## config.mk

```make
export PLATFORM = ihp-sg13g2
export DESIGN_NAME = ran_health_packer
export DESIGN_NICKNAME = d
export VERILOG_FILES = /design/src/rtl/ran_health_packer.sv
export SDC_FILE = /design/constraint.sdc
export NUM_CORES = 1
export LEC_CHECK = 0
export BUFFER_PORTS_ARGS = -buffer_cell sg13g2_buf_2
export CORE_ASPECT_RATIO = 0.7
export CORE_MARGIN = 17
export CORE_UTILIZATION = 55
export DETAILED_ROUTE_END_ITERATION = 8
export MAX_ROUTING_LAYER = Metal4
export PLACE_DENSITY = 0.86
export SYNTH_ARGS = -nofsm -noshare
export SYNTH_HDL_FRONTEND = slang
export SYNTH_SLANG_ARGS = --single-unit
```

## constraint.sdc

```tcl
create_clock -name clk -period 4.4 [get_ports clk]
set_input_delay 0.66 -clock clk [delete_from_list [all_inputs] [get_ports clk]]
set_output_delay 0.66 -clock clk [all_outputs]
set_load 0.02 [all_outputs]
```

## src/rtl/ran_health_packer.sv

```systemverilog
// Online RCT/APT health monitor and MSB-first byte packer for the post-processed
// random bit stream, feeding a small first-word-fall-through byte FIFO.
module ran_health_packer #(
  parameter int WARMUP_BITS = 64,
  parameter int RCT_CUTOFF  = 32,
  parameter int APT_WINDOW  = 512,
  parameter int APT_CUTOFF  = 410,
  parameter int FIFO_DEPTH  = 4
) (
  input  logic                            clk,
  input  logic                            rst_n,
  input  logic                            enable,
  input  logic                            bit_in,
  input  logic                            bit_valid,
  input  logic                            clear_fail,
  output logic [7:0]                      byte_out,
  output logic                            byte_valid,
  input  logic                            byte_ready,
  output logic [$clog2(FIFO_DEPTH):0]     fifo_level,
  output logic                            overflow,
  output logic                            health_fail,
  output logic [1:0]                      fail_code
);

  localparam int PW = $clog2(FIFO_DEPTH);
  localparam int LW = PW + 1;
  localparam int RW = $clog2(RCT_CUTOFF + 1);
  localparam int AW = $clog2(APT_WINDOW);
  localparam int CW = $clog2(APT_CUTOFF + 1);
  localparam int WW = $clog2(WARMUP_BITS);

  typedef enum logic [1:0] {S_IDLE, S_WARMUP, S_RUN, S_FAIL} state_t;

  state_t        state_reg, state_next;
  logic [RW-1:0] rct_cnt_reg, rct_cnt_inc;
  logic          rct_last_reg;
  logic [AW-1:0] apt_pos_reg, apt_pos_inc;
  logic [CW-1:0] apt_cnt_reg, apt_cnt_inc;
  logic          apt_ref_reg;
  logic [WW-1:0] warm_cnt_reg;
  logic [7:0]    shift_reg;
  logic [2:0]    bit_cnt_reg;
  logic [1:0]    fail_code_reg;

  logic [7:0]    mem [FIFO_DEPTH];
  logic [PW-1:0] rd_ptr_reg, wr_ptr_reg, rd_ptr_next, wr_ptr_next;
  logic [LW-1:0] level_reg, level_next;
  logic [7:0]    head_reg, head_next;
  logic          overflow_reg;

  logic active, take, rct_trip, apt_trip, trip, warm_done;
  logic push_req, push_ok, pop, full, drop;
  logic [7:0] push_byte;

  assign active    = enable && (state_reg == S_WARMUP || state_reg == S_RUN);
  assign take      = active && bit_valid;

  // A zero run counter means no previous bit has been seen since the last clear.
  always_comb begin
    rct_cnt_inc = RW'(1);
    if (rct_cnt_reg != '0 && bit_in == rct_last_reg)
      rct_cnt_inc = rct_cnt_reg + RW'(1);
  end

  always_comb begin
    apt_cnt_inc = CW'(1);
    if (apt_pos_reg != '0)
      apt_cnt_inc = apt_cnt_reg + CW'(bit_in == apt_ref_reg);
    apt_pos_inc = (apt_pos_reg == AW'(APT_WINDOW - 1)) ? '0 : apt_pos_reg + AW'(1);
  end

  assign rct_trip  = take && (rct_cnt_inc == RW'(RCT_CUTOFF));
  assign apt_trip  = take && (apt_cnt_inc == CW'(APT_CUTOFF));
  assign trip      = rct_trip || apt_trip;
  assign warm_done = take && !trip && state_reg == S_WARMUP
                     && warm_cnt_reg == WW'(WARMUP_BITS - 1);
  assign push_byte = {shift_reg[6:0], bit_in};
  assign push_req  = take && !trip && state_reg == S_RUN && bit_cnt_reg == 3'd7;

  // FSM: state register
  always_ff @(posedge clk or negedge rst_n) begin
    if (!rst_n) state_reg <= S_IDLE;
    else        state_reg <= state_next;
  end

  // FSM: next state
  always_comb begin
    state_next = state_reg;
    if (!enable) begin
      state_next = S_IDLE;
    end else begin
      case (state_reg)
        S_IDLE:   state_next = S_WARMUP;
        S_WARMUP: if (trip) state_next = S_FAIL;
                  else if (warm_done) state_next = S_RUN;
        S_RUN:    if (trip) state_next = S_FAIL;
        S_FAIL:   if (clear_fail) state_next = S_WARMUP;
        default:  state_next = S_IDLE;
      endcase
    end
  end

  // FSM: outputs
  always_comb begin
    health_fail = (state_reg == S_FAIL);
    fail_code   = fail_code_reg;
  end

  always_ff @(posedge clk or negedge rst_n) begin
    if (!rst_n) begin
      rct_cnt_reg   <= '0;
      rct_last_reg  <= 1'b0;
      apt_pos_reg   <= '0;
      apt_cnt_reg   <= '0;
      apt_ref_reg   <= 1'b0;
      warm_cnt_reg  <= '0;
      shift_reg     <= '0;
      bit_cnt_reg   <= '0;
      fail_code_reg <= '0;
    end else if (!enable || (state_reg == S_FAIL && clear_fail)) begin
      rct_cnt_reg   <= '0;
      rct_last_reg  <= 1'b0;
      apt_pos_reg   <= '0;
      apt_cnt_reg   <= '0;
      apt_ref_reg   <= 1'b0;
      warm_cnt_reg  <= '0;
      shift_reg     <= '0;
      bit_cnt_reg   <= '0;
      fail_code_reg <= '0;
    end else if (take) begin
      rct_cnt_reg  <= rct_cnt_inc;
      rct_last_reg <= bit_in;
      apt_pos_reg  <= apt_pos_inc;
      apt_cnt_reg  <= apt_cnt_inc;
      if (apt_pos_reg == '0)
        apt_ref_reg <= bit_in;
      if (trip) begin
        fail_code_reg <= {apt_trip, rct_trip};
        shift_reg     <= '0;
        bit_cnt_reg   <= '0;
      end else if (state_reg == S_WARMUP) begin
        warm_cnt_reg <= warm_cnt_reg + WW'(1);
      end else begin
        shift_reg   <= push_byte;
        bit_cnt_reg <= bit_cnt_reg + 3'd1;
      end
    end
  end

  assign byte_valid = (level_reg != '0);
  assign pop        = byte_valid && byte_ready;
  assign full       = (level_reg == LW'(FIFO_DEPTH));
  assign push_ok    = push_req && (!full || pop);
  assign drop       = push_req && full && !pop;

  // A health trip flushes the FIFO so untested data is never delivered.
  always_comb begin
    rd_ptr_next = rd_ptr_reg + PW'(pop);
    wr_ptr_next = wr_ptr_reg + PW'(push_ok);
    level_next  = level_reg + LW'(push_ok) - LW'(pop);
    if (trip) begin
      rd_ptr_next = '0;
      wr_ptr_next = '0;
      level_next  = '0;
    end
    head_next = mem[rd_ptr_next];
    if (push_ok && wr_ptr_reg == rd_ptr_next)
      head_next = push_byte;
    if (level_next == '0)
      head_next = 8'h00;
  end

  always_ff @(posedge clk) begin
    if (push_ok) mem[wr_ptr_reg] <= push_byte;
  end

  always_ff @(posedge clk or negedge rst_n) begin
    if (!rst_n) begin
      rd_ptr_reg   <= '0;
      wr_ptr_reg   <= '0;
      level_reg    <= '0;
      head_reg     <= 8'h00;
      overflow_reg <= 1'b0;
    end else begin
      rd_ptr_reg <= rd_ptr_next;
      wr_ptr_reg <= wr_ptr_next;
      level_reg  <= level_next;
      head_reg   <= head_next;
      if (!enable)   overflow_reg <= 1'b0;
      else if (drop) overflow_reg <= 1'b1;
    end
  end

  assign byte_out   = head_reg;
  assign fifo_level = level_reg;
  assign overflow   = overflow_reg;

endmodule

```

## ihp-sg13g2_excerpts/config.mk

```make
# From ihp-sg13g2/config.mk (excerpt)
# The design's config.mk overrides what is set with ?=.
export DONT_USE_CELLS += \
sg13g2_lgcp_1 \
sg13g2_sighold \
sg13g2_slgcp_1 \
sg13g2_dfrbp_2
export MIN_ROUTING_LAYER    ?= Metal2
export MAX_ROUTING_LAYER    ?= Metal5
```

## ihp-sg13g2_excerpts/tech.lef

```lef
# From ihp-sg13g2/lef/sg13g2_tech.lef (excerpt)
LAYER Metal2
  TYPE ROUTING ;
  DIRECTION VERTICAL ;
  PITCH 0.48 ;
  WIDTH 0.20 ;
END Metal2
LAYER Metal3
  TYPE ROUTING ;
  DIRECTION HORIZONTAL ;
  PITCH 0.42 ;
  WIDTH 0.20 ;
END Metal3
LAYER Metal4
  TYPE ROUTING ;
  DIRECTION VERTICAL ;
  PITCH 0.48 ;
  WIDTH 0.20 ;
END Metal4
LAYER Metal5
  TYPE ROUTING ;
  DIRECTION HORIZONTAL ;
  PITCH 0.42 ;
  WIDTH 0.20 ;
END Metal5
# From ihp-sg13g2/lef/sg13g2_stdcell.lef (excerpt)
SITE CoreSite
  CLASS CORE ;
  SIZE 0.48 BY 3.78 ;
END CoreSite
```

## ihp-sg13g2_excerpts/setRC.tcl

```tcl
# From ihp-sg13g2/setRC.tcl (excerpt)
# kohm/um and pF/um, for estimates until the routed wires are extracted.
set_layer_rc -layer Metal2 -resistance 2.53519E-03 -capacitance 1.69121E-04
set_layer_rc -layer Metal3 -resistance 1.54329E-03 -capacitance 1.82832E-04
set_layer_rc -layer Metal4 -resistance 6.31424E-04 -capacitance 1.66454E-04
set_layer_rc -layer Metal5 -resistance 6.84051E-04 -capacitance 8.57431E-05
set_wire_rc -signal -resistance 2.07259E-03 -capacitance 1.73072E-04
set_wire_rc -clock -resistance 2.48603E-03 -capacitance 1.44812E-04
```

## ihp-sg13g2_excerpts/cells.lib

```liberty
/* Parts of the Liberty data used for synthesis and timing (excerpt, values as in the source). It
   holds, for a selection of cell families, the type with the most total area after synthesis (run
   1). Some cells of the worst setup path after layout (run 1) are included. Some of that path's
   arcs have their delay table, with only the index points near the path's slews and loads. Of an
   arc's conditions, only those that set its delay on the path are kept. The other tables are
   samples, cut to their first index points. Everything else is left out. */
/* ihp-sg13g2/lib/sg13g2_stdcell_typ_1p20V_25C.lib */
library (sg13g2_stdcell_typ_1p20V_25C) {
  delay_model : table_lookup;
  capacitive_load_unit (1,pf);
  leakage_power_unit : "1pW";
  time_unit : "1ns";
  voltage_unit : "1V";
  nom_temperature : 25;
  nom_voltage : 1.2;
  operating_conditions (sg13g2_stdcell_typ_1p20V_25C) {
    process : 1;
    temperature : 25;
    voltage : 1.2;
  }
  power_lut_template (POWER_7x7ds1) {
    variable_1 : input_transition_time;
    variable_2 : total_output_net_capacitance;
  }
  lu_table_template (TIMING_DELAY_7x7ds1) {
    variable_1 : input_net_transition;
    variable_2 : total_output_net_capacitance;
  }
  power_lut_template (passive_POWER_7x1ds1) {
    variable_1 : input_transition_time;
  }
  cell (sg13g2_a21oi_1) {
    area : 9.072;
    pin (Y) {
      direction : "output";
      function : "!((A1*A2)+B1)";
      timing () {
        related_pin : "B1";
        timing_sense : negative_unate;
        timing_type : combinational;
        when : "(A1 * !A2)";
        cell_fall (TIMING_DELAY_7x7ds1) {
          index_1 ("0.0966, 0.174");
          index_2 ("0.001, 0.0234, 0.039");
          values ( \
            "0.0440485, 0.120523, 0.158282", \
            "0.0556424, 0.155019, 0.199287" \
          );
        }
      }
    }
    pin (A1) {
      direction : "input";
      capacitance : 0.00301392;
      rise_capacitance : 0.00298592;
      fall_capacitance : 0.00304192;
    }
    pin (A2) {
      direction : "input";
      capacitance : 0.00304949;
      rise_capacitance : 0.00309582;
      fall_capacitance : 0.00300316;
    }
    pin (B1) {
      direction : "input";
      capacitance : 0.00287829;
      rise_capacitance : 0.0029488;
      fall_capacitance : 0.00280779;
    }
  }
  cell (sg13g2_buf_2) {
    area : 9.072;
    pin (X) {
      direction : "output";
      function : "A";
      timing () {
        related_pin : "A";
        timing_sense : positive_unate;
        timing_type : combinational;
        cell_fall (TIMING_DELAY_7x7ds1) {
          index_1 ("0.0186, 0.0966");
          index_2 ("0.001, 0.0468, 0.078");
          values ( \
            "0.0610477, 0.122568, 0.157706", \
            "0.0973287, 0.160149, 0.195372" \
          );
        }
      }
    }
    pin (A) {
      direction : "input";
      capacitance : 0.00261926;
      rise_capacitance : 0.002663;
      fall_capacitance : 0.00257552;
    }
  }
  cell (sg13g2_dfrbpq_1) {
    area : 48.9888;
    cell_leakage_power : 510.516;
    pin (Q) {
      direction : "output";
      function : "IQ";
    }
    pin (CLK) {
      direction : "input";
      capacitance : 0.00276968;
      rise_capacitance : 0.00296935;
      fall_capacitance : 0.00253673;
      internal_power () {
        rise_power (passive_POWER_7x1ds1) {
          index_1 ("0.0186, 0.0966, 0.174");
          values ( \
            "0.0110468, 0.0106605, 0.0106869" \
          );
        }
      }
    }
    pin (D) {
      direction : "input";
      capacitance : 0.00141962;
      rise_capacitance : 0.00140953;
      fall_capacitance : 0.00142972;
    }
    pin (RESET_B) {
      direction : "input";
      capacitance : 0.00508666;
      rise_capacitance : 0.00509659;
      fall_capacitance : 0.00507838;
    }
    ff (IQ,IQN) {
      clear : "RESET_B'";
      clocked_on : "CLK";
      next_state : "D";
    }
  }
  cell (sg13g2_mux2_1) {
    area : 18.144;
    cell_leakage_power : 246.339;
    pin (X) {
      direction : "output";
      function : "(!S*A0)+(S*A1)";
      timing () {
        related_pin : "S";
        timing_sense : negative_unate;
        timing_type : combinational;
        when : "(A0 * !A1)";
        cell_fall (TIMING_DELAY_7x7ds1) {
          index_1 ("0.6408, 1.263, 2.5074");
          index_2 ("0.001, 0.0234, 0.039");
          values ( \
            "0.268417, 0.334422, 0.370815", \
            "0.330238, 0.396961, 0.433315", \
            "0.412935, 0.481315, 0.517845" \
          );
        }
      }
      internal_power () {
        related_pin : "S";
        rise_power (POWER_7x7ds1) {
          index_1 ("0.0186, 0.0966");
          index_2 ("0.001, 0.0234");
          values ( \
            "0.00907677, 0.00945737", \
            "0.00898543, 0.00934673" \
          );
        }
      }
    }
    pin (A0) {
      direction : "input";
      capacitance : 0.00278055;
      rise_capacitance : 0.00282301;
      fall_capacitance : 0.00273808;
    }
    pin (A1) {
      direction : "input";
      capacitance : 0.00288461;
      rise_capacitance : 0.0029269;
      fall_capacitance : 0.00284232;
    }
    pin (S) {
      direction : "input";
      capacitance : 0.00505031;
      rise_capacitance : 0.00509659;
      fall_capacitance : 0.00500403;
    }
  }
  cell (sg13g2_nand2_1) {
    area : 7.2576;
    pin (Y) {
      direction : "output";
      function : "!(A*B)";
      timing () {
        related_pin : "A";
        timing_sense : negative_unate;
        timing_type : combinational;
        cell_rise (TIMING_DELAY_7x7ds1) {
          index_1 ("0.0186, 0.0966, 0.174");
          index_2 ("0.0234, 0.039");
          values ( \
            "0.0868603, 0.130096", \
            "0.129513, 0.174291", \
            "0.163308, 0.213434" \
          );
        }
      }
    }
    pin (A) {
      direction : "input";
      capacitance : 0.00288593;
      rise_capacitance : 0.00292764;
      fall_capacitance : 0.00284422;
    }
    pin (B) {
      direction : "input";
      capacitance : 0.00297812;
      rise_capacitance : 0.00309603;
      fall_capacitance : 0.0028602;
    }
  }
  cell (sg13g2_o21ai_1) {
    area : 9.072;
    cell_leakage_power : 126.64;
    pin (Y) {
      direction : "output";
      function : "!((A1+A2)*B1)";
    }
    pin (A1) {
      direction : "input";
      capacitance : 0.00337155;
      rise_capacitance : 0.00346418;
      fall_capacitance : 0.00327892;
    }
    pin (A2) {
      direction : "input";
      capacitance : 0.0033406;
      rise_capacitance : 0.00352754;
      fall_capacitance : 0.00315366;
    }
    pin (B1) {
      direction : "input";
      capacitance : 0.00320963;
      rise_capacitance : 0.00329962;
      fall_capacitance : 0.00311964;
    }
  }
}
```

The excerpt's cells in the synthesized netlist (run 1)
- cells by type (cell ; number ; area of all instances (µm²)):
    dfrbpq_1 ; 94 ; 4604.9
    mux2_1 ; 34 ; 616.9
    o21ai_1 ; 36 ; 326.6
    nand2_1 ; 41 ; 297.6
    a21oi_1 ; 27 ; 244.9
    buf_2 ; 16 ; 145.2
    other types (26) ; 274 ; 2687.0
    total ; 522 ; 8923.1

Cell delays on the worst setup path of the routed design (run 1)
Loads are pin plus wire capacitance. Wire resistance can move a delay away from a plain table lookup.
- kind: input -> register
- arrival at the input port: 0.6600 ns
- arcs (cell ; timing arc ; edge in and out ; input wire delay (ns) ; input transition (ns) ; fanout ; load (pF) ; cell delay (ns) ; arrival at the output (ns)):
    buf_2 ; A -> X ; fall -> fall ; 0.0000 ; 0.0001 ; 5 ; 0.0192 ; 0.0767 ; 0.7367
    nand2_1 ; A -> Y ; fall -> rise ; 0.0002 ; 0.0407 ; 6 ; 0.0277 ; 0.1107 ; 0.8476
    a21oi_1 ; B1 -> Y ; rise -> fall ; 0.0003 ; 0.1219 ; 6 ; 0.0211 ; 0.1230 ; 0.9709
    buf_1 ; A -> X ; fall -> fall ; 0.0001 ; 0.1529 ; 8 ; 0.0381 ; 0.1901 ; 1.1611
    nand2_1 ; A -> Y ; fall -> rise ; 0.0004 ; 0.1239 ; 6 ; 0.0269 ; 0.1518 ; 1.3134
    nand2_1 ; A -> Y ; rise -> fall ; 0.0002 ; 0.1279 ; 7 ; 0.0360 ; 0.2334 ; 1.5470
    nor4_1 ; C -> Y ; fall -> rise ; 0.0003 ; 0.2200 ; 8 ; 0.0607 ; 0.8683 ; 2.4157
    mux2_1 ; S -> X ; rise -> fall ; 0.0017 ; 1.0359 ; 1 ; 0.0071 ; 0.3256 ; 2.7430
- data arrival time: 2.7431 ns
- required time: 4.5708 ns
- setup slack: 1.8277 ns

==> results of run 1 <==
==> metrics by stage <==
stage          hold slack, ps  total power [mW]
6_report                297.3             2.455
5_1_grt                 321.8             2.537
4_1_cts                 300.0             2.460
3_5_place_dp            292.5             1.652
3_3_place_gp            278.2             1.635
2_1_floorplan           277.2             1.549
==> layer usage <==
metal,up-vias,wire length [microns],part of all wire,track usage
Metal1,1949,-,-,-
Metal3,175,7404,0.45,0.1416
Metal5,-,0,0,-
Metal4,0,831,0.050,0.001537
Metal2,1837,8299,0.50,0.2163
==> synth_stat cells <==
cell type,number
a21o_1,23
a21oi_1,27
a21oi_2,2
a221oi_1,10
a22oi_1,4
and2_1,12
and3_2,1
and4_1,1
buf_1,24
buf_2,16
buf_4,2
buf_8,2
dfrbpq_1,94
inv_1,36
mux2_1,34
nand2_1,41
nand2b_1,9
nand3_1,31
nand3b_1,1
nand4_1,15
nor2_1,33
nor2b_1,14
nor3_1,5
nor3_2,2
nor4_1,17
nor4_2,1
o21ai_1,36
or3_1,5
or4_1,1
tiehi,1
xnor2_1,9
xor2_1,13
==> tightest hold or removal path, delay by kind of cell (launching register included) <==
kind,cells,cell delay (ps)
compound gates,1,50
simple gates,1,30
flops,1,180
==> path summary, 6_finish.rpt <==
check	from	end	slack, ps	cells past startpoint
setup / recovery	enable	mem[1][3]	1830	8
setup reg to reg	apt_pos_reg[4]	mem[1][3]	1880	6
min in group asynchronous	rst_n	apt_pos_reg[8]	580	1
hold reg to reg	overflow	overflow	300	2
max in group asynchronous	rst_n	shift_reg[0]	3050	4
hold / removal	overflow	overflow	300	2
==> cell families after synthesis <==
| kind of cell | count (synthesis) | share of synthesized area |
|---|---|---|
| xor+xnor | 22 | 0.03579 |
| simple gates | 189 | 0.1907 |
| other cells | 1 | 0.0008134 |
| flops | 94 | 0.5161 |
| compound gates | 102 | 0.1212 |
| buf+inv | 80 | 0.06629 |
| mux | 34 | 0.06913 |
==> power groups by stage <==
stage,clock network (mW),logic (mW),registers (mW)
CTS,0.812,0.391,1.26
finish,0.804,0.394,1.26
global placement,0,0.373,1.26
detailed placement,0,0.386,1.27
global route,0.845,0.433,1.26
floorplan,0,0.277,1.27
==> area by class of cell <==
cell class | count | area share
Tie cell | 32 | 0.02344
Inverter | 36 | 0.01978
Timing Repair Buffer | 49 | 0.03992
Multi-Input combinational cell | 347 | 0.3754
Clock inverter | 2 | 0.001099
Sequential cell | 94 | 0.4648
Clock buffer | 17 | 0.07563
==> placed cells by master (no fill, tap or decap), drive strengths merged, types with 14 or more instances in the layout <==
cell | Yosys | routed
nand4 | 15 | 15
nor2b | 14 | 14
dfrbpq | 94 | 94
o21ai | 36 | 36
nor4 | 18 | 18
a21o | 23 | 23
nand3 | 31 | 31
inv | 36 | 38
buf | 44 | 66
mux2 | 34 | 34
tiehi | 1 | 32
nand2 | 41 | 41
a21oi | 29 | 29
nor2 | 33 | 33
==> results.sh, run 1 <==
export IMPL_violations="fanout limit"
export IMPL_avgSynthCellArea_sq_um=17.09
export IMPL_pwr_share_clk=0.328
export IMPL_cts_setup_buffers=0
export IMPL_fillers=728
export IMPL_max_slew_worst_pin_slew_ps=1036
export IMPL_intPower_mw=1.935
export IMPL_slowest_stage="nor4_1"
export IMPL_drt_iter0_markers=374
export IMPL_rows=27
export IMPL_cp_top_family="simple AND/OR/NAND/NOR gates"
export IMPL_place_area_sq_um=9148
export IMPL_post_route_drc_count=0
export IMPL_nets=584
export IMPL_worstPathMaxFanout=8
export IMPL_critPathMaxStageDelay_ps=870
export IMPL_synth_area_leaders="dfrbpq_1 52%, mux2_1 6.9%, o21ai_1 3.7%"
export IMPL_dpl_cell_count=558
export IMPL_htree_num_levels=4
export IMPL_worst_slack_ps=1828
export IMPL_crit_chain="buf_2, nand2_1, a21oi_1, buf_1, nand2_1, nand2_1, nor4_1, mux2_1"
export IMPL_stdcell_area_sq_um=9908
export IMPL_synth_top_area_frac=0.5161
export IMPL_design_core_area_sq_um=15480
export IMPL_ant_nets=0
export IMPL_die_area_sq_um=26180
export IMPL_p_leak_nw=412.0
export IMPL_cap_viol_max_count=0
export IMPL_vdd_ir_drop_max_mv=6.252
export IMPL_antenna_found_initial=0
export IMPL_power_per_cell_area_nw_per_um2=247.7
export IMPL_fin_crit_ps=2572
export IMPL_switching_share=0.2116
export IMPL_slew_headroom=0.5869
export IMPL_post_cts_resized=0
export IMPL_port_buffers=22
export IMPL_dieWidth_microns=186.2
export IMPL_hold_class="register to register"
export IMPL_via_per_inst=6.865
export IMPL_cts_hold_buf=0
export IMPL_switching_power_mw=0.5193
export IMPL_rsz0062_at_grt="false"
export IMPL_dp_slack_ps=1572
export IMPL_place_congestion=0.5701
export IMPL_synth_cell_types=32
export IMPL_fin_crit_sh=0.5846
export IMPL_cp_required_ps=4570
export IMPL_yosysWarnings=1
export IMPL_layoutNonFillerInstCount=577
export IMPL_largest_register_ffs=32
export IMPL_criticalPathCategory="primary input to register"
export IMPL_fin_tns_setup_ps=0
export IMPL_crit_top_cell="nand2_1"
export IMPL_hold_viol=0
export IMPL_routedWlPerCell_microns=28.66
export IMPL_start_util=0.5764
export IMPL_fin_util=0.6401
export IMPL_clockRootBuffer="buf_8"
export IMPL_totalWireLength_microns=16540
export IMPL_track_usage=0.1216
export IMPL_overflow=0
export IMPL_clockBufferDepth=2
export IMPL_ys_ff_latch=94
export IMPL_clk_latency_ps=300
export IMPL_pwr_share_comb=0.161
export IMPL_firstDrtPassIters=4
export IMPL_numCtsBuffers=17
export IMPL_multi_input_area_sq_um=3720
export IMPL_clk_pin_slew_ps=30
export IMPL_vias=3961
export IMPL_setup_violations=0
export IMPL_layout_drive_gt1_share=0.07799
export IMPL_grt_pass1_wl_microns=26280
export IMPL_grt_pass1_vias=3937
export IMPL_yosysSeqAreaShare=0.5161
export IMPL_syn_to_final_growth_pct=11.04
export IMPL_skew_ps=5.412
export IMPL_status="finished with violations"
export IMPL_worstSetupStartpointType="primary input"
export IMPL_antenna_cells=0
export IMPL_yosys_area_top_type="dfrbpq_1"
export IMPL_synthCells=522
export IMPL_crit_path_end_kind="register"
export IMPL_report_final_slew_viol_count=0
export IMPL_register_area_sq_um=4605
export IMPL_path_buf_inv=2
export IMPL_synth_area_sq_um=8923
export IMPL_tap_cells=0
export IMPL_drv_fanout=1
export IMPL_place_hpwl_microns=12070
export IMPL_cts_tree="built"
export IMPL_grt_max_degree=17
export IMPL_seqPwrFrac=0.512
export IMPL_io_pin_count=23
export IMPL_arrival_ps=2740
export IMPL_die_y_microns=140.6
export IMPL_fmax_ghz=0.3888
export IMPL_cts_sinks=94
(Power assumes the default switching activity.)
==> run 2: changes to the inputs <==
--- a/config.mk
+++ b/config.mk
@@ -11,7 +11,7 @@
 export CORE_UTILIZATION = 55
 export DETAILED_ROUTE_END_ITERATION = 8
 export MAX_ROUTING_LAYER = Metal4
-export PLACE_DENSITY = 0.86
+export PLACE_DENSITY = 0.89
 export SYNTH_ARGS = -nofsm -noshare
 export SYNTH_HDL_FRONTEND = slang
 export SYNTH_SLANG_ARGS = --single-unit
==> constraint.sdc (replaced) <==
create_clock -name clk -period 2.2 [get_ports clk]
set_input_delay 0.33 -clock clk [delete_from_list [all_inputs] [get_ports clk]]
set_output_delay 0.33 -clock clk [all_outputs]
set_load 0.02 [all_outputs]
==> run 2 against run 1 <==
The run still ends with fanout limit unresolved. Via count fell by 0.66%. Combinational power rose by 100%. First-iteration DRC count fell by 39%. Sequential cell count did not move. Critical path depth fell by 1. Hold slack got worse by 43 ps. Sequential share of layout area fell by 0.25 points. Utilization rose by 0.34 points. Count of clock-buffer cells in the layout did not move. Cell count rose by 1.2%. Non-clock buffer count rose by 7. Critical path type is now register to register. Largest power group unchanged. Highest routed layer unchanged.
==> results.sh, run 2 (synthesized netlist as in run 1, its figures left out) <==
export IMPL_rows=27
export IMPL_vias=3935
export IMPL_setup_violations=0
export IMPL_path_buf_inv=1
export IMPL_fmax_ghz=0.5057
export IMPL_place_hpwl_microns=11780
export IMPL_place_congestion=0.5618
export IMPL_report_final_slew_viol_count=0
export IMPL_stdcell_area_sq_um=9961
export IMPL_p_leak_nw=412.9
export IMPL_tap_cells=0
export IMPL_crit_chain="nand2b_1, a21oi_1, buf_1, nand2_1, and2_1, nand4_1, mux2_1"
export IMPL_vdd_ir_drop_max_mv=5.070
export IMPL_worst_slack_ps=222.5
export IMPL_rsz0062_at_grt="false"
export IMPL_numCtsBuffers=17
export IMPL_worstPathMaxFanout=8
export IMPL_totalWireLength_microns=16070
export IMPL_min_delay_start="enable"
export IMPL_cts_setup_buffers=0
export IMPL_firstDrtPassIters=5
export IMPL_routedWlPerCell_microns=27.51
export IMPL_fin_tns_setup_ps=0
export IMPL_clk_pin_slew_ps=30
export IMPL_min_to="state_reg[0]"
export IMPL_clk_latency_ps=290
export IMPL_cts_sinks=94
export IMPL_drt_metal2_wl_microns=8058
export IMPL_grt_pass1_vias=4039
export IMPL_reg2reg_to="mem[2][4]"
export IMPL_grt_pass1_wl_microns=26290
export IMPL_r2r_cells=7
export IMPL_track_usage=0.1203
export IMPL_antenna_found_initial=0
export IMPL_cts_hold_buf=0
export IMPL_post_cts_resized=0
export IMPL_fin_crit_ps=1978
export IMPL_startpoint="state_reg[0]"
export IMPL_critPathMaxStageDelay_ps=600
export IMPL_dp_slack_ps=151.2
export IMPL_layout_common_cells="94 x dfrbpq_1, 41 x nand2_1, 38 x inv_1, 36 x o21ai_1, 34 x mux2_1"
export IMPL_fin_util=0.6435
export IMPL_cap_viol_max_count=0
export IMPL_max_slew_worst_pin_slew_ps=713.7
export IMPL_syn_to_final_growth_pct=11.63
export IMPL_hold_viol=0
export IMPL_cp_required_ps=2370
export IMPL_via_per_inst=6.738
export IMPL_skew_ps=4.274
export IMPL_largest_register_ffs=32
export IMPL_hold_depth=3
export IMPL_drv_fanout=1
export IMPL_overflow=0
export IMPL_cp_top_family="simple AND/OR/NAND/NOR gates"
export IMPL_port_buffers=22
export IMPL_place_area_sq_um=9201
export IMPL_post_route_drc_count=0
export IMPL_clockBufferDepth=2
export IMPL_cts_tree="built"
export IMPL_worstSetupStartpointType="register"
export IMPL_crit_path_end_kind="register"
export IMPL_arrival_ps=2150
export IMPL_fin_hold_ws_ps=254.7
export IMPL_start_util=0.5764
export IMPL_power_per_cell_area_nw_per_um2=490.2
export IMPL_htree_num_levels=4
export IMPL_layout_commonest_cell="dfrbpq_1"
export IMPL_status="finished with violations"
export IMPL_metal3RoutedLength_microns=7169
export IMPL_clockRootBuffer="buf_8"
export IMPL_design_core_area_sq_um=15480
export IMPL_top_layer_used="Metal4"
export IMPL_die_y_microns=140.6
export IMPL_antenna_cells=0
export IMPL_drt_iter0_markers=230
export IMPL_violations="fanout limit"
export IMPL_slew_headroom=0.7154
export IMPL_ant_nets=0
export IMPL_slowest_stage="nand4_1"
export IMPL_rr_startpoint="state_reg[0]"
export IMPL_reg2reg_slack_ps=220
export IMPL_wl_metal4_microns=837
export IMPL_io_pin_count=23
export IMPL_criticalPathCategory="register to register"
export IMPL_grt_max_degree=17
export IMPL_dieWidth_microns=186.2
export IMPL_layout_drive_gt1_share=0.07877
export IMPL_fin_crit_sh=0.8989
export IMPL_die_area_sq_um=26180
export IMPL_nets=591
export IMPL_hold_class="primary input to register"
==> run 2: cell types whose count changed in the layout (fill, tap and decap cells not counted), sizes merged <==
cell / before / now
buf: 66 / 73
==> run 2: final cells by class <==
| type | count | area [sq um] |
|---|---|---|
| Clock buffer | 17 | 749.3 |
| Clock inverter | 2 | 10.89 |
| Fill cell | 714 | 5519 |
| Inverter | 36 | 196.0 |
| Multi-Input combinational cell | 347 | 3720 |
| Sequential cell | 94 | 4605 |
| Tie cell | 32 | 232.2 |
| Timing Repair Buffer | 56 | 448.2 |
==> run 2: where the power goes <==
part           total (mW)  switching (mW)  internal [mW]
logic               0.788           0.465          0.322
clock network        1.59           0.497           1.09
registers            2.51          0.0496           2.46
==> run 2: worst register-to-register path, stage delays in order, from the launching register on <==
cell,delay [ps]
dfrbpq_1,230
nand2b_1,210
a21oi_1,130
buf_1,140
nand2_1,120
and2_1,140
nand4_1,600
mux2_1,270
==> run 2: per-stage QoR <==
| stage | total power [mW] | std cells |
|---|---|---|
| detailed placement | 3.295 | 565 |
| CTS | 4.891 | 584 |
| finish | 4.883 | 584 |
| global placement | 3.266 | 565 |
| floorplan | 3.098 | 553 |
| global route | 5.058 | 584 |
==> run 2: routing by layer <==
layer | track usage | vias to the layer above
Metal5 | - | -
Metal4 | 0.001537 | 0
Metal3 | 0.1396 | 162
Metal2 | 0.2146 | 1815
Metal1 | - | 1958
==> run 2: how the worst max path moves through the flow <==
stage,end,slack (ps),cells after the start
after floorplan,byte_out[0],630,10
after global placement,mem[2][1],220,7
after detailed placement,mem[1][6],150,8
after CTS,mem[2][4],300,7
after global routing,mem[2][4],140,7
final,mem[2][4],220,7
==> run 3: changes to the inputs <==
--- a/config.mk
+++ b/config.mk
@@ -5,13 +5,14 @@
 export SDC_FILE = /design/constraint.sdc
 export NUM_CORES = 1
 export LEC_CHECK = 0
+export ABC_AREA = 1
 export BUFFER_PORTS_ARGS = -buffer_cell sg13g2_buf_2
 export CORE_ASPECT_RATIO = 0.7
 export CORE_MARGIN = 17
-export CORE_UTILIZATION = 55
+export CORE_UTILIZATION = 25
 export DETAILED_ROUTE_END_ITERATION = 8
 export MAX_ROUTING_LAYER = Metal4
-export PLACE_DENSITY = 0.89
+export PLACE_DENSITY = 0.52
 export SYNTH_ARGS = -nofsm -noshare
 export SYNTH_HDL_FRONTEND = slang
 export SYNTH_SLANG_ARGS = --single-unit
==> run 3 against run 2 <==
The run still ends with fanout limit unresolved. Power increased by 13%. Via count shrank 4.4%. Design area is 3.4% higher. Count of clock-buffer cells in the layout stayed put. Synthesized area down 6.1%. Register-to-register slack worse by 70 ps. First-iteration DRC count decreased by 36%.
==> results.sh, run 3 <==
export IMPL_rows=40
export IMPL_metal3RoutedLength_microns=7806
export IMPL_synth_area_leaders="dfrbpq_1 55%, o21ai_1 6.9%, nand2_1 6.3%"
export IMPL_cts_sinks=94
export IMPL_max_slew_worst_pin_slew_ps=273.4
export IMPL_skew_ps=5.551
export IMPL_cp_required_ps=2370
export IMPL_clk_pin_slew_ps=30
export IMPL_yosysSeqAreaShare=0.5494
export IMPL_via_per_inst=5.597
export IMPL_grt_util_metal3=0.08231
export IMPL_synth_area_sq_um=8383
export IMPL_fmax_ghz=0.4873
export IMPL_ant_nets=0
export IMPL_clockRootBuffer="buf_8"
export IMPL_drt_metal2_wl_microns=6753
export IMPL_synth_top_area_frac=0.5494
export IMPL_grtUsagemetal2=0.08716
export IMPL_ys_flop_type="dfrbpq_1"
export IMPL_cts_tree="built"
export IMPL_dieWidth_microns=252.9
export IMPL_cts_hold_buf=0
export IMPL_track_usage=0.05874
export IMPL_ys_ff_latch=94
export IMPL_arrival_ps=2220
export IMPL_synth_cell_types=27
export IMPL_die_y_microns=187.2
export IMPL_place_area_sq_um=9315
export IMPL_totalWireLength_microns=14650
export IMPL_p_leak_nw=1470
export IMPL_htree_num_levels=4
export IMPL_design_core_area_sq_um=33020
export IMPL_crit_path_end_kind="register"
export IMPL_power_per_cell_area_nw_per_um2=535.5
export IMPL_tap_cells=0
export IMPL_io_pin_count=23
export IMPL_fin_crit_sh=0.9328
export IMPL_drv_fanout=1
export IMPL_vias=3761
export IMPL_place_hpwl_microns=10990
export IMPL_overflow=0
export IMPL_fin_tns_setup_ps=0
export IMPL_hold_class="primary input to register"
export IMPL_violations="fanout limit"
export IMPL_report_final_slew_viol_count=0
export IMPL_numCtsBuffers=17
export IMPL_grt_pass1_vias=3986
export IMPL_slew_headroom=0.8910
export IMPL_synth_cells_most_frequent="94 x dfrbpq_1, 73 x nand2_1, 70 x inv_1"
export IMPL_layout_common_cells="92 x dfrbpq_1, 72 x inv_1, 67 x nand2_1, 65 x buf_1, 64 x o21ai_1"
export IMPL_synthCells=530
export IMPL_worstPathMaxFanout=8
export IMPL_firstDrtPassIters=4
export IMPL_largest_register_ffs=32
export IMPL_synth_most_common_cell="dfrbpq_1"
export IMPL_stdcell_area_sq_um=10300
export IMPL_hold_viol=0
export IMPL_grt_busiest_layer="Metal2"
export IMPL_yosysWarnings=1
export IMPL_syn_to_final_growth_pct=22.92
export IMPL_drt_iter0_markers=148
export IMPL_worstSetupStartpointType="register"
export IMPL_layout_commonest_cell="dfrbpq_1"
export IMPL_fin_crit_ps=2052
export IMPL_criticalPathCategory="register to register"
export IMPL_avgSynthCellArea_sq_um=15.82
export IMPL_status="finished with violations"
export IMPL_clockBufferDepth=2
export IMPL_yosys_area_top_type="dfrbpq_1"
export IMPL_start_util=0.2538
export IMPL_setup_violations=0
export IMPL_wl_metal4_microns=92
export IMPL_layout_drive_gt1_share=0.1488
export IMPL_place_congestion=0.5812
export IMPL_cap_viol_max_count=0
export IMPL_port_buffers=22
export IMPL_clk_latency_ps=300
export IMPL_vdd_ir_drop_max_mv=8.433
export IMPL_die_area_sq_um=47340
export IMPL_antenna_found_initial=0
export IMPL_routedWlPerCell_microns=21.81
export IMPL_grt_pass1_wl_microns=23350
export IMPL_nets=679
export IMPL_grt_max_degree=17
export IMPL_post_route_drc_count=0
export IMPL_metal4_usage=0
export IMPL_antenna_cells=0
run 3: worst max-delay path: stages, from the launching register on:
cell,delay (ps)
dfrbpq_2,190
xnor2_1,100
nand4_1,160
nor3_2,130
nand3_1,150
nor2_2,90
nor2_2,40
nor2b_2,90
nor2_2,120
buf_1,110
nand2_2,80
xnor2_1,120
nor4_2,210
buf_4,180
nor2_1,50
a21oi_2,60
a21oi_1,40
run 3: repair_timing:
action | in CTS | in global routing
setup endpoints to repair | 6 | 56
gates resized for setup | 1 | 21
setup buffers | 0 | 14
pin swaps | 0 | 9
run 3: final cells by class:
type / instances / area [sq um]
Inverter: 71 / 388.3
Sequential cell: 94 / 4609
Timing Repair Buffer: 112 / 1085
Tie cell: 32 / 232.2
Fill cell: 2193 / 22720
Clock buffer: 17 / 749.3
Multi-Input combinational cell: 344 / 3230
Clock inverter: 2 / 10.89
run 3: power breakdown:
group	switching, mW	internal (mW)
Clock	0.511	1.09
Sequential	0.0923	2.58
Combinational	0.683	0.557
Total	1.29	4.23
run 3: worst paths after layout:
path                                       from         endpoint  slack (ps)  cells after the start
worst max-delay path                apt_ref_reg      byte_out[3]         150                     16
worst min-delay path                     enable         overflow         260                      3
worst max register to register      apt_ref_reg      byte_out[3]         150                     16
worst min register to register  warm_cnt_reg[3]  warm_cnt_reg[3]         280                      2
max in group asynchronous                 rst_n   bit_cnt_reg[1]        1420                      3
min in group asynchronous                 rst_n   apt_cnt_reg[8]         290                      1
run 3: cells by family after synthesis:
kind of cell / Yosys count / synth area share
compound gates: 132 / 0.1517
xor+xnor: 12 / 0.02078
buf+inv: 91 / 0.07078
flops: 94 / 0.5494
mux: 8 / 0.01732
other cells: 1 / 0.0008658
simple gates: 192 / 0.1892
run 3: layer usage:
layer   up-vias  share of wire
Metal5        -              0
Metal4        0         0.0063
Metal3       25           0.53
Metal2     1667           0.46
Metal1     2069              -
run 3: metrics by stage:
step / total power [mW] / hold WS, ps / util / std cells / worst slack (ps)
after floorplan: 3.377 / 264.4 / - / 561 / -146.9
after global placement: 3.846 / 279.7 / 0.2821 / 639 / -20.57
after detailed placement: 3.834 / 279.9 / 0.2821 / 639 / -41.22
after CTS: 5.460 / 236.5 / 0.3052 / 658 / 82.98
after global routing: 5.766 / 243.8 / 0.3120 / 672 / -17.47
final: 5.518 / 255.2 / 0.3120 / 672 / 147.8
